File: src/rtl/sine_taylor_ctrl.sv
// Taylor-series sin(x) sequencer that drives one shared Booth multiplier through a req/ack handshake.
// Q16 in, signed Q16 out; odd terms accumulate with alternating sign.
module sine_taylor_ctrl #(
    parameter int unsigned TERMS = 4
) (
    input  logic        clk,
    input  logic        rst,
    input  logic        start,
    input  logic [16:0] x,
    output logic        busy,
    output logic        done,
    output logic [17:0] result,
    output logic        mul_req,
    output logic [16:0] mul_a,
    output logic [16:0] mul_b,
    input  logic        mul_ack,
    input  logic [33:0] mul_p
);

    typedef enum logic [2:0] {
        IDLE,
        SQ,
        TX,
        TC,
        DONE
    } state_t;

    state_t      state;
    logic [16:0] xr;
    logic [16:0] x2;
    logic [16:0] term;
    logic [2:0]  k;
    logic [18:0] acc;
    logic [16:0] prod;
    logic        unused_bits;

    // Q16 product: floor of a*b / 2^16, overflow bit dropped
    assign prod        = mul_p[32:16];
    assign unused_bits = ^{mul_p[33], mul_p[15:0], xr, term, acc[18]};

    function automatic logic [16:0] coef(input logic [2:0] idx);
        logic [16:0] c;
        case (idx)
            3'd1:    c = 17'd10923;
            3'd2:    c = 17'd3277;
            3'd3:    c = 17'd1560;
            3'd4:    c = 17'd910;
            3'd5:    c = 17'd596;
            3'd6:    c = 17'd420;
            3'd7:    c = 17'd312;
            default: c = '0;
        endcase
        return c;
    endfunction

    always_ff @(posedge clk or posedge rst) begin
        if (rst) begin
            state   <= IDLE;
            xr      <= '0;
            x2      <= '0;
            term    <= '0;
            k       <= '0;
            acc     <= '0;
            busy    <= 1'b0;
            done    <= 1'b0;
            result  <= '0;
            mul_req <= 1'b0;
            mul_a   <= '0;
            mul_b   <= '0;
        end else begin
            case (state)
                IDLE: begin
                    done <= 1'b0;
                    busy <= 1'b0;
                    // the done pulse lands in IDLE; a start seen alongside it is dropped
                    if (start && !done) begin
                        xr      <= x;
                        term    <= x;
                        acc     <= {2'b00, x};
                        k       <= 3'd1;
                        busy    <= 1'b1;
                        mul_req <= 1'b1;
                        mul_a   <= x;
                        mul_b   <= x;
                        state   <= SQ;
                    end
                end
                SQ: begin
                    if (mul_ack) begin
                        x2    <= prod;
                        mul_a <= term;
                        mul_b <= prod;
                        state <= TX;
                    end
                end
                TX: begin
                    if (mul_ack) begin
                        term <= prod;
                        if (prod == '0) begin
                            mul_req <= 1'b0;
                            state   <= DONE;
                        end else begin
                            mul_a <= prod;
                            mul_b <= coef(k);
                            state <= TC;
                        end
                    end
                end
                TC: begin
                    if (mul_ack) begin
                        term <= prod;
                        if (k[0]) begin
                            acc <= acc - {2'b00, prod};
                        end else begin
                            acc <= acc + {2'b00, prod};
                        end
                        k <= k + 3'd1;
                        if (k == 3'(TERMS - 1) || prod == '0) begin
                            mul_req <= 1'b0;
                            state   <= DONE;
                        end else begin
                            mul_a <= prod;
                            mul_b <= x2;
                            state <= TX;
                        end
                    end
                end
                DONE: begin
                    done   <= 1'b1;
                    result <= acc[17:0];
                    state  <= IDLE;
                end
                default: state <= IDLE;
            endcase
        end
    end

endmodule

File: config.mk
export PLATFORM = ihp-sg13g2
export DESIGN_NAME = sine_taylor_ctrl
export DESIGN_NICKNAME = d
export VERILOG_FILES = /design/src/rtl/sine_taylor_ctrl.sv
export SDC_FILE = /design/constraint.sdc
export NUM_CORES = 1
export LEC_CHECK = 0
export ABC_CLOCK_PERIOD_IN_PS = 3630
export BUFFER_PORTS_ARGS = -buffer_cell sg13g2_buf_2
export CAP_MARGIN = 10
export CORE_ASPECT_RATIO = 0.9
export CORE_MARGIN = 22
export CORE_UTILIZATION = 59
export DETAILED_ROUTE_END_ITERATION = 10
export PLACE_DENSITY = 0.86
export SETUP_SLACK_MARGIN = 0.15
export SLEW_MARGIN = 0
export SYNTH_ARGS = -nofsm -noshare
export SYNTH_HDL_FRONTEND = slang
export SYNTH_SLANG_ARGS = --single-unit
export TNS_END_PERCENT = 10
File: constraint.sdc
create_clock -name clk -period 3.63 [get_ports clk]
set_input_delay 0.726 -clock clk [delete_from_list [all_inputs] [get_ports clk]]
set_output_delay 0.726 -clock clk [all_outputs]
set_load 0.03 [all_outputs]
==> results.sh, run 1 <==
export IMPL_violations="fanout limit"
export IMPL_grt_pass1_wl_um=45640
export IMPL_fin_cells=1040
export IMPL_cts_buffers_inserted=49
export IMPL_synth_warnings=1
export IMPL_worst_pin_slew_ns=0.4379
export IMPL_stdcell_area_um2=15380
export IMPL_final_common_cell="o21ai_1"
export IMPL_well_tap_count=0
export IMPL_yosys_register_bits=113
export IMPL_syn_nets=930
export IMPL_r2r_start="k[0]"
export IMPL_rr_worst_depth=15
export IMPL_synth_area_leaders="dfrbpq_1 42%, o21ai_1 8.1%, mux2_1 5.7%"
export IMPL_hold_path_class="flop to flop"
export IMPL_num_rows=37
export IMPL_coreArea_um2=22090
export IMPL_p_comb_frac=0.382
export IMPL_cp_arrival_ns=3.22
export IMPL_end_kind="flop"
export IMPL_avgSynthCellArea_um2=15.18
export IMPL_cts_hold_repair_buffers=0
export IMPL_io_pins=110
export IMPL_synth_seq_area_share=0.4169
export IMPL_slew_violations=0
export IMPL_place_hpwl_um=22340
export IMPL_whs_ns=0.2782
export IMPL_p_leak_nw=535.9
export IMPL_busiest_layer="Metal2"
export IMPL_clkTransAtPathRegs_ns=0.03
export IMPL_port_buffers=92
export IMPL_timing_setup_tns_ns=0
export IMPL_rsz0062_at_grt="no"
export IMPL_cts_max_level=5
export IMPL_totalWireLength_um=29690
export IMPL_crit_start="mul_p[16]"
export IMPL_dp_cells=976
export IMPL_grtUsagemetal3=0.1690
export IMPL_ff_latch_area_um2=5536
export IMPL_final_hold_viol_count=0
export IMPL_post_route_period_util=0.8257
export IMPL_critPathMaxFanout=8
export IMPL_fin_worst_skew_ns=0.006750
export IMPL_die_x_um=202.2
export IMPL_cts_sinks=113
export IMPL_clk_path_buf_depth=3
export IMPL_whs_path_depth=2
export IMPL_yosys_area_top_type="dfrbpq_1"
export IMPL_final_cell_mix="119 x o21ai_1, 113 x dfrbpq_1, 102 x nand2_1, 101 x buf_1, 93 x buf_2"
export IMPL_tritoncts="built"
export IMPL_grtUsageTotal=0.1051
export IMPL_via_per_inst=6.741
export IMPL_p_int_mw=4.918
export IMPL_gp_congestion=0.5152
export IMPL_grt_pass1_vias=6760
export IMPL_use_metal2=0.2559
export IMPL_drive_gt1_frac=0.1577
export IMPL_drc=0
export IMPL_ir_drop_uv=8472
export IMPL_placed_area_um2=13790
export IMPL_path_class="input pin to flop"
export IMPL_pwr_share_seq=0.370
export IMPL_relSlewSlack=0.8254
export IMPL_areaGrowthSynthToFinish_pct=15.76
export IMPL_antenna_found_initial=0
export IMPL_cts_setup_buffers=0
export IMPL_n_antenna_cell=0
export IMPL_min_from="result[2]"
export IMPL_timing_max_cap_violations=0
export IMPL_period_needed_ns=2.997
export IMPL_grtUsagemetal4=0.008001
export IMPL_syn_area_um2=13280
export IMPL_vias=7011
export IMPL_drv_fanout=1
export IMPL_critPathRequiredTime_ns=3.86
export IMPL_cts_resized=0
export IMPL_cts_root_buf="buf_8"
export IMPL_synth_top_area_frac=0.4169
export IMPL_start_util=0.6013
export IMPL_final_setup_viol_count=0
export IMPL_final_nets=1082
export IMPL_yosys_cell_types_count=41
export IMPL_p_switching_mw=2.477
export IMPL_p_clk_frac=0.249
export IMPL_powerDensity_nw_per_um2=481.0
export IMPL_fillers=1023
export IMPL_drtAntennaViolNets=0
export IMPL_grt_ovfl_total=0
export IMPL_grt_max_degree=17
export IMPL_dieArea_um2=37670
export IMPL_synth_ff_type="dfrbpq_1"
export IMPL_critical_path_startpoint_type="input pin"
export IMPL_multi_input_area_um2=6472
export IMPL_status="complete, but fails checks"
export IMPL_syn_inst=875
export IMPL_avgRoutedWirePerCell_um=28.55
export IMPL_clock_latency_ns=0.37
export IMPL_swShare=0.3350
export IMPL_dr_pass1_iters=5
export IMPL_drt_iter0_markers=534
export IMPL_max_freq_ghz=0.3337
export IMPL_dieHeight_um=186.3
flip-flops by register name, indices dropped and copies added, names as in the netlist, 3 cells and up:
signal	cells
x2	17
state	3
k	3
mul_a	17
mul_b	17
acc	18
result	18
term	17
logic make-up after synthesis:
| group | synth area share |
|---|---|
| simple gates | 0.1933 |
| xor+xnor | 0.03170 |
| compound gates | 0.2033 |
| buf+inv | 0.09592 |
| mux | 0.05889 |
| flops | 0.4169 |
metal layers:
| metal | wire (um) | vias up |
|---|---|---|
| Metal5 | 64 | - |
| Metal3 | 13450 | 337 |
| Metal1 | - | 3481 |
| Metal4 | 1904 | 9 |
| Metal2 | 14280 | 3184 |
synthesized netlist by cell type, types with 6 or more instances:
cell,n
a21oi_1,58
a221oi_1,26
a22oi_1,60
and2_1,13
buf_1,65
buf_4,7
buf_8,16
dfrbpq_1,113
inv_1,31
mux2_1,42
nand2_1,102
nand2b_1,18
nand3_1,23
nand4_1,6
nor2_1,48
nor2b_1,18
nor3_1,20
nor4_1,7
o21ai_1,119
or2_1,6
or3_1,6
xnor2_1,20
xor2_1,9
area by class of cell:
class | count | share of cell area
Clock buffer | 49 | 0.09783
Clock inverter | 15 | 0.005310
Inverter | 36 | 0.01333
Multi-Input combinational cell | 633 | 0.4209
Sequential cell | 113 | 0.3600
Timing Repair Buffer | 194 | 0.1025
final timing paths:
check / end / slack, ns
setup / recovery: acc[15] / 0.63
setup reg to reg: acc[15] / 0.86
hold / removal: result[2] / 0.28
min in group asynchronous: x2[10] / 0.86
hold reg to reg: result[2] / 0.28
max in group asynchronous: result[7] / 2.06
worst max-delay path, cell delays in order:
cell and delay [ns]:
buf_2 0.12, buf_2 0.15, or4_2 0.29, o21ai_1 0.15
xnor2_1 0.22, xnor2_1 0.15, or4_1 0.12, o21ai_1 0.10
or4_2 0.27, a22oi_1 0.14, a22oi_1 0.16, nor3_2 0.19
xor2_1 0.16, mux2_1 0.19, a22oi_1 0.09
power groups by stage:
stage	Combinational (mW)	Sequential [mW]	Clock, mW
final	2.82	2.74	1.84
after global routing	3.09	2.78	1.91
after CTS	2.79	2.73	1.85
after detailed placement	2.75	2.74	0
after global placement	2.68	2.72	0
after floorplan	1.96	2.91	0
through the flow:
stage / worst slack, ns / total power [mW] / util
2_1_floorplan: 0.7333 / 4.864 / -
3_3_place_gp: 0.4104 / 5.402 / 0.6243
3_5_place_dp: 0.3258 / 5.494 / 0.6243
4_1_cts: 0.6979 / 7.370 / 0.6961
5_1_grt: 0.4455 / 7.781 / 0.6961
6_report: 0.6329 / 7.395 / 0.6961
No activity file was read; power rests on OpenSTA's default activity.
==> run 2: changes to the inputs <==
Settings changed: ABC_CLOCK_PERIOD_IN_PS 3630 to 2900.
Clock period 3.63 ns to 2.9 ns, I/O delays scaled along.
==> results.sh, run 2 (synthesis results as in run 1) <==
export IMPL_antenna_found_initial=0
export IMPL_busiest_layer="Metal2"
export IMPL_worst_pin_slew_ns=0.4862
export IMPL_grtUsagemetal4=0.003031
export IMPL_dieArea_um2=37670
export IMPL_fillers=1018
export IMPL_cts_sinks=113
export IMPL_drive_gt1_frac=0.1614
export IMPL_cts_root_buf="buf_8"
export IMPL_cp_slowest_stage_delay_ns=0.21
export IMPL_finalCoreUtilization=0.7081
export IMPL_critPathMaxFanout=6
export IMPL_via_per_inst=6.695
export IMPL_grt_max_degree=17
export IMPL_grtUsageTotal=0.1074
export IMPL_well_tap_count=0
export IMPL_clock_latency_ns=0.36
export IMPL_grt_ovfl_total=0
export IMPL_violations="fanout limit"
export IMPL_p_comb_frac=0.391
export IMPL_p_clk_frac=0.245
export IMPL_fin_worst_skew_ns=0.005246
export IMPL_crit_family="simple AND/OR/NAND/NOR gates"
export IMPL_p_switching_mw=3.166
export IMPL_fin_ws_ns=0.2974
export IMPL_grt_pass1_vias=6934
export IMPL_final_common_cell="buf_1"
export IMPL_io_pins=110
export IMPL_avgRoutedWirePerCell_um=28.65
export IMPL_post_place_ws_ns=-0.01377
export IMPL_clkTransAtPathRegs_ns=0.02
export IMPL_p_leak_nw=519.9
export IMPL_port_buffers=92
export IMPL_period_needed_ns=2.603
export IMPL_crit_buf_inv=4
export IMPL_ir_drop_uv=8499
export IMPL_fin_cells=1072
export IMPL_slew_violations=0
export IMPL_dp_cells=1002
export IMPL_clk_path_buf_depth=3
export IMPL_die_x_um=202.2
export IMPL_swShare=0.3365
export IMPL_final_setup_viol_count=0
export IMPL_reg_top3="acc (18), result (18)"
export IMPL_start_util=0.6013
export IMPL_cts_buffers_inserted=49
export IMPL_end_kind="flop"
export IMPL_cp_arrival_ns=2.82
export IMPL_timing_max_cap_violations=0
export IMPL_max_freq_ghz=0.3842
export IMPL_powerDensity_nw_per_um2=601.5
export IMPL_grtUsagemetal3=0.1698
export IMPL_final_cell_mix="124 x buf_1, 119 x o21ai_1, 113 x dfrbpq_1, 102 x nand2_1, 99 x buf_2"
export IMPL_final_hold_viol_count=0
export IMPL_drt_iter0_markers=561
export IMPL_areaGrowthSynthToFinish_pct=17.76
export IMPL_tritoncts="built"
export IMPL_final_nets=1114
export IMPL_rsz0062_at_grt="no"
export IMPL_coreArea_um2=22090
export IMPL_dr_pass1_iters=4
export IMPL_num_rows=37
export IMPL_post_route_period_util=0.8975
export IMPL_cts_resized=0
export IMPL_drv_fanout=1
export IMPL_hold_path_class="flop to flop"
export IMPL_drc=0
export IMPL_place_hpwl_um=22860
export IMPL_cts_max_level=5
export IMPL_pwr_share_seq=0.364
export IMPL_crit_chain="buf_2 -> buf_2 -> nor3_1 -> a22oi_1 -> nand3_1 -> nand4_1 -> a221oi_1 -> buf_2 -> o21ai_1 -> buf_1 -> nor4_1 -> or4_2 -> a22oi_1 -> nor3_2 -> xor2_1 -> mux2_1 -> a22oi_1"
export IMPL_drtAntennaViolNets=0
export IMPL_use_metal2=0.2705
export IMPL_grt_pass1_wl_um=46640
export IMPL_vias=7177
export IMPL_critical_path_startpoint_type="input pin"
export IMPL_relSlewSlack=0.8061
export IMPL_critPathRequiredTime_ns=3.12
export IMPL_totalWireLength_um=30710
export IMPL_status="complete, but fails checks"
export IMPL_p_int_mw=6.241
export IMPL_n_antenna_cell=0
export IMPL_path_class="input pin to flop"
export IMPL_multi_input_area_um2=6472
export IMPL_gp_congestion=0.5147
export IMPL_ff_latch_area_um2=5536
export IMPL_dieHeight_um=186.3
export IMPL_cp_slowest_cell="a221oi_1"
[run 2: area by class of cell]
class,instances,area share
Inverter,36,0.01311
Sequential cell,113,0.3539
Timing Repair Buffer,226,0.1177
Multi-Input combinational cell,633,0.4138
Clock inverter,15,0.005220
Clock buffer,49,0.09617
[run 2: path summary, 6_finish.rpt]
kind                                start         to  slack (ns)  cells past startpoint
max in group asynchronous             rst  result[7]        1.57                      5
worst min register to register  result[8]  result[8]        0.28                      2
worst min-delay path            result[8]  result[8]        0.28                      2
worst max register to register       k[0]    acc[15]        0.34                     16
worst max-delay path            mul_p[17]    acc[15]        0.30                     17
min in group asynchronous             rst   mul_b[2]        0.59                      2
[run 2: routing by layer]
metal	up-vias	routed length [um]
Metal4	9	1925
Metal1	3552	-
Metal2	3261	14960
Metal5	-	28
Metal3	355	13790
[run 2: power groups by stage]
stage,Sequential [mW],Clock [mW],Combinational [mW]
after floorplan,3.64,0,2.45
after global placement,3.41,0,3.45
after detailed placement,3.43,0,3.55
after CTS,3.43,2.31,3.62
after global routing,3.48,2.38,4.00
final,3.43,2.30,3.68
[run 2: worst reg2reg max path: stages (launching register included)]
cell and delay, ns:
dfrbpq_1 0.21, buf_1 0.17, and2_1 0.12, a22oi_1 0.10, nand3_1 0.08, nand4_1 0.15, a221oi_1 0.21, buf_2 0.13
o21ai_1 0.10, buf_1 0.10, nor4_1 0.16, or4_2 0.15, a22oi_1 0.11, nor3_2 0.16, xor2_1 0.18, mux2_1 0.20
a22oi_1 0.09
[run 2: repair_timing]
item                       in CTS  in global routing
setup endpoints to repair       0                  1
hold buffers                    0                  0
setup buffers                   0                  6
[run 2: stage by stage]
stage	TNS, ns	total power [mW]	hold slack, ns	cell area (um2)
finish	0	9.407	0.2783	15640
floorplan	0	6.089	0.2626	13280
global placement	0	6.863	0.2715	14000
detailed placement	-0.01377	6.983	0.2758	14000
CTS	0	9.352	0.2827	15590
global route	0	9.869	0.2909	15640
==> run 3: changes to the inputs <==
Settings changed: CORE_MARGIN 22 to 20.
==> results.sh, run 3 (synthesis results as in run 1) <==
export IMPL_status="complete, but fails checks"
export IMPL_violations="fanout limit"
export IMPL_power_mw=9.407
export IMPL_start_util=0.6180
export IMPL_via_per_inst=6.626
export IMPL_grt_pass1_wl_um=46840
export IMPL_whs_endpoint="mul_a[12]"
export IMPL_busiest_layer="Metal2"
export IMPL_use_metal2=0.2729
export IMPL_slew_violations=0
export IMPL_vias=7077
export IMPL_ir_drop_uv=28900
export IMPL_r2r_start="k[0]"
export IMPL_stdcell_area_um2=15640
export IMPL_grtUsagemetal3=0.1819
export IMPL_num_rows=36
export IMPL_final_setup_viol_count=0
export IMPL_timing_max_cap_violations=0
export IMPL_final_cell_mix="121 x buf_1, 119 x o21ai_1, 113 x dfrbpq_1, 102 x nand2_1, 97 x buf_2"
export IMPL_crit_chain="buf_2 -> or4_2 -> o21ai_1 -> and2_1 -> a221oi_1 -> or4_1 -> o21ai_1 -> buf_1 -> nor4_1 -> or4_2 -> a22oi_1 -> buf_1 -> nor3_1 -> or3_1 -> xor2_1 -> o21ai_1"
export IMPL_relSlewSlack=0.8014
export IMPL_clock_latency_ns=0.37
export IMPL_drv_fanout=1
export IMPL_drc=0
export IMPL_crit_family="simple AND/OR/NAND/NOR gates"
export IMPL_worst_pin_slew_ns=0.4980
export IMPL_drt_iter0_markers=457
export IMPL_final_nets=1110
export IMPL_whs_ns=0.2767
export IMPL_final_common_cell="buf_1"
export IMPL_crit_path_frequent_cell="o21ai_1"
export IMPL_cp_slowest_cell="or4_2"
export IMPL_p_leak_nw=491.0
export IMPL_powerDensity_nw_per_um2=601.4
export IMPL_rsz0062_at_grt="no"
export IMPL_totalWireLength_um=30430
export IMPL_port_buffers=92
export IMPL_max_freq_ghz=0.3821
export IMPL_dieHeight_um=182.3
export IMPL_crit_buf_inv=3
export IMPL_coreArea_um2=21490
export IMPL_cp_slowest_stage_delay_ns=0.32
export IMPL_fin_ws_ns=0.2828
export IMPL_post_route_period_util=0.9025
export IMPL_critPathMaxFanout=6
export IMPL_min_from="mul_a[12]"
export IMPL_dr_pass1_iters=5
export IMPL_hold_path_class="flop to flop"
export IMPL_timing_setup_tns_ns=0
export IMPL_cp_arrival_ns=2.85
export IMPL_grt_pass1_vias=6935
export IMPL_clk_path_buf_depth=3
export IMPL_grt_ovfl_total=0
export IMPL_cts_max_level=5
export IMPL_critPathRequiredTime_ns=3.14
export IMPL_ff_latch_area_um2=5536
export IMPL_die_x_um=198.2
export IMPL_rr_worst_depth=17
export IMPL_n_antenna_cell=0
export IMPL_grtUsagemetal4=0.002702
export IMPL_critical_path_startpoint_type="input pin"
export IMPL_cts_sinks=113
export IMPL_areaGrowthSynthToFinish_pct=17.76
export IMPL_avgRoutedWirePerCell_um=28.49
export IMPL_dp_cells=1001
export IMPL_drtAntennaViolNets=0
export IMPL_end_kind="flop"
export IMPL_path_class="input pin to flop"
export IMPL_gp_congestion=0.5102
export IMPL_finalCoreUtilization=0.7278
export IMPL_fin_worst_skew_ns=0.009392
export IMPL_place_hpwl_um=22670
export IMPL_well_tap_count=0
export IMPL_grt_max_degree=17
export IMPL_whs_path_depth=2
export IMPL_dieArea_um2=36130
export IMPL_crit_start="mul_p[19]"
export IMPL_placed_area_um2=14020
export IMPL_post_place_ws_ns=-0.01781
export IMPL_drive_gt1_frac=0.1620
export IMPL_antenna_found_initial=0
export IMPL_cts_buffers_inserted=49
export IMPL_reg_top3="acc (18), result (18)"
export IMPL_period_needed_ns=2.617
export IMPL_final_hold_viol_count=0
export IMPL_io_pins=110
export IMPL_clkTransAtPathRegs_ns=0.02
export IMPL_fin_cells=1068
export IMPL_fillers=931
export IMPL_cts_root_buf="buf_8"
export IMPL_reg2reg_to="acc[16]"
export IMPL_rrSetupSlack_ns=0.36
export IMPL_multi_input_area_um2=6479
export IMPL_tritoncts="built"
export IMPL_grtUsageTotal=0.1119
run 3: cell types whose count changed in the layout (fill, tap and decap cells not counted), sizes merged:
cell  previous run  this run
buf            275       271
run 3: metal layers:
| layer | wire, um | up-vias | share of wire |
|---|---|---|---|
| Metal1 | - | 3554 | - |
| Metal2 | 15180 | 3217 | 0.50 |
| Metal3 | 13670 | 298 | 0.45 |
| Metal4 | 1523 | 8 | 0.050 |
| Metal5 | 57 | - | 0.0019 |
run 3: final cells by class:
class | instances | area share
Clock inverter | 15 | 0.005220
Multi-Input combinational cell | 633 | 0.4143
Inverter | 36 | 0.01311
Clock buffer | 49 | 0.09617
Timing Repair Buffer | 222 | 0.1173
Sequential cell | 113 | 0.3539
run 3: timing repair:
| item | CTS | global route |
|---|---|---|
| setup endpoints to repair | 0 | 3 |
| setup buffers | 0 | 3 |
| hold buffers | 0 | 0 |
| resized for setup | 0 | 3 |
run 3: worst min-delay path: cells and delay by family, from the launching register on:
kind             cells  cell delay [ns]
flip-flops           1             0.17
AO/OA/AOI/OAI        1             0.04
AND/OR/NAND/NOR      1             0.03
run 3: worst max-delay path by stage:
| stage | cells past startpoint | endpoint |
|---|---|---|
| 4_1_cts | 16 | acc[17] |
| 3_5_place_dp | 16 | acc[17] |
| 3_3_place_gp | 16 | acc[17] |
| 6_report | 16 | acc[17] |
| 5_1_grt | 16 | acc[17] |
| 2_1_floorplan | 15 | acc[15] |
run 3: power breakdown:
part / internal, mW / switching, mW
registers: 3.13 / 0.304
logic: 1.48 / 2.19
clock network: 1.65 / 0.656
total: 6.26 / 3.15
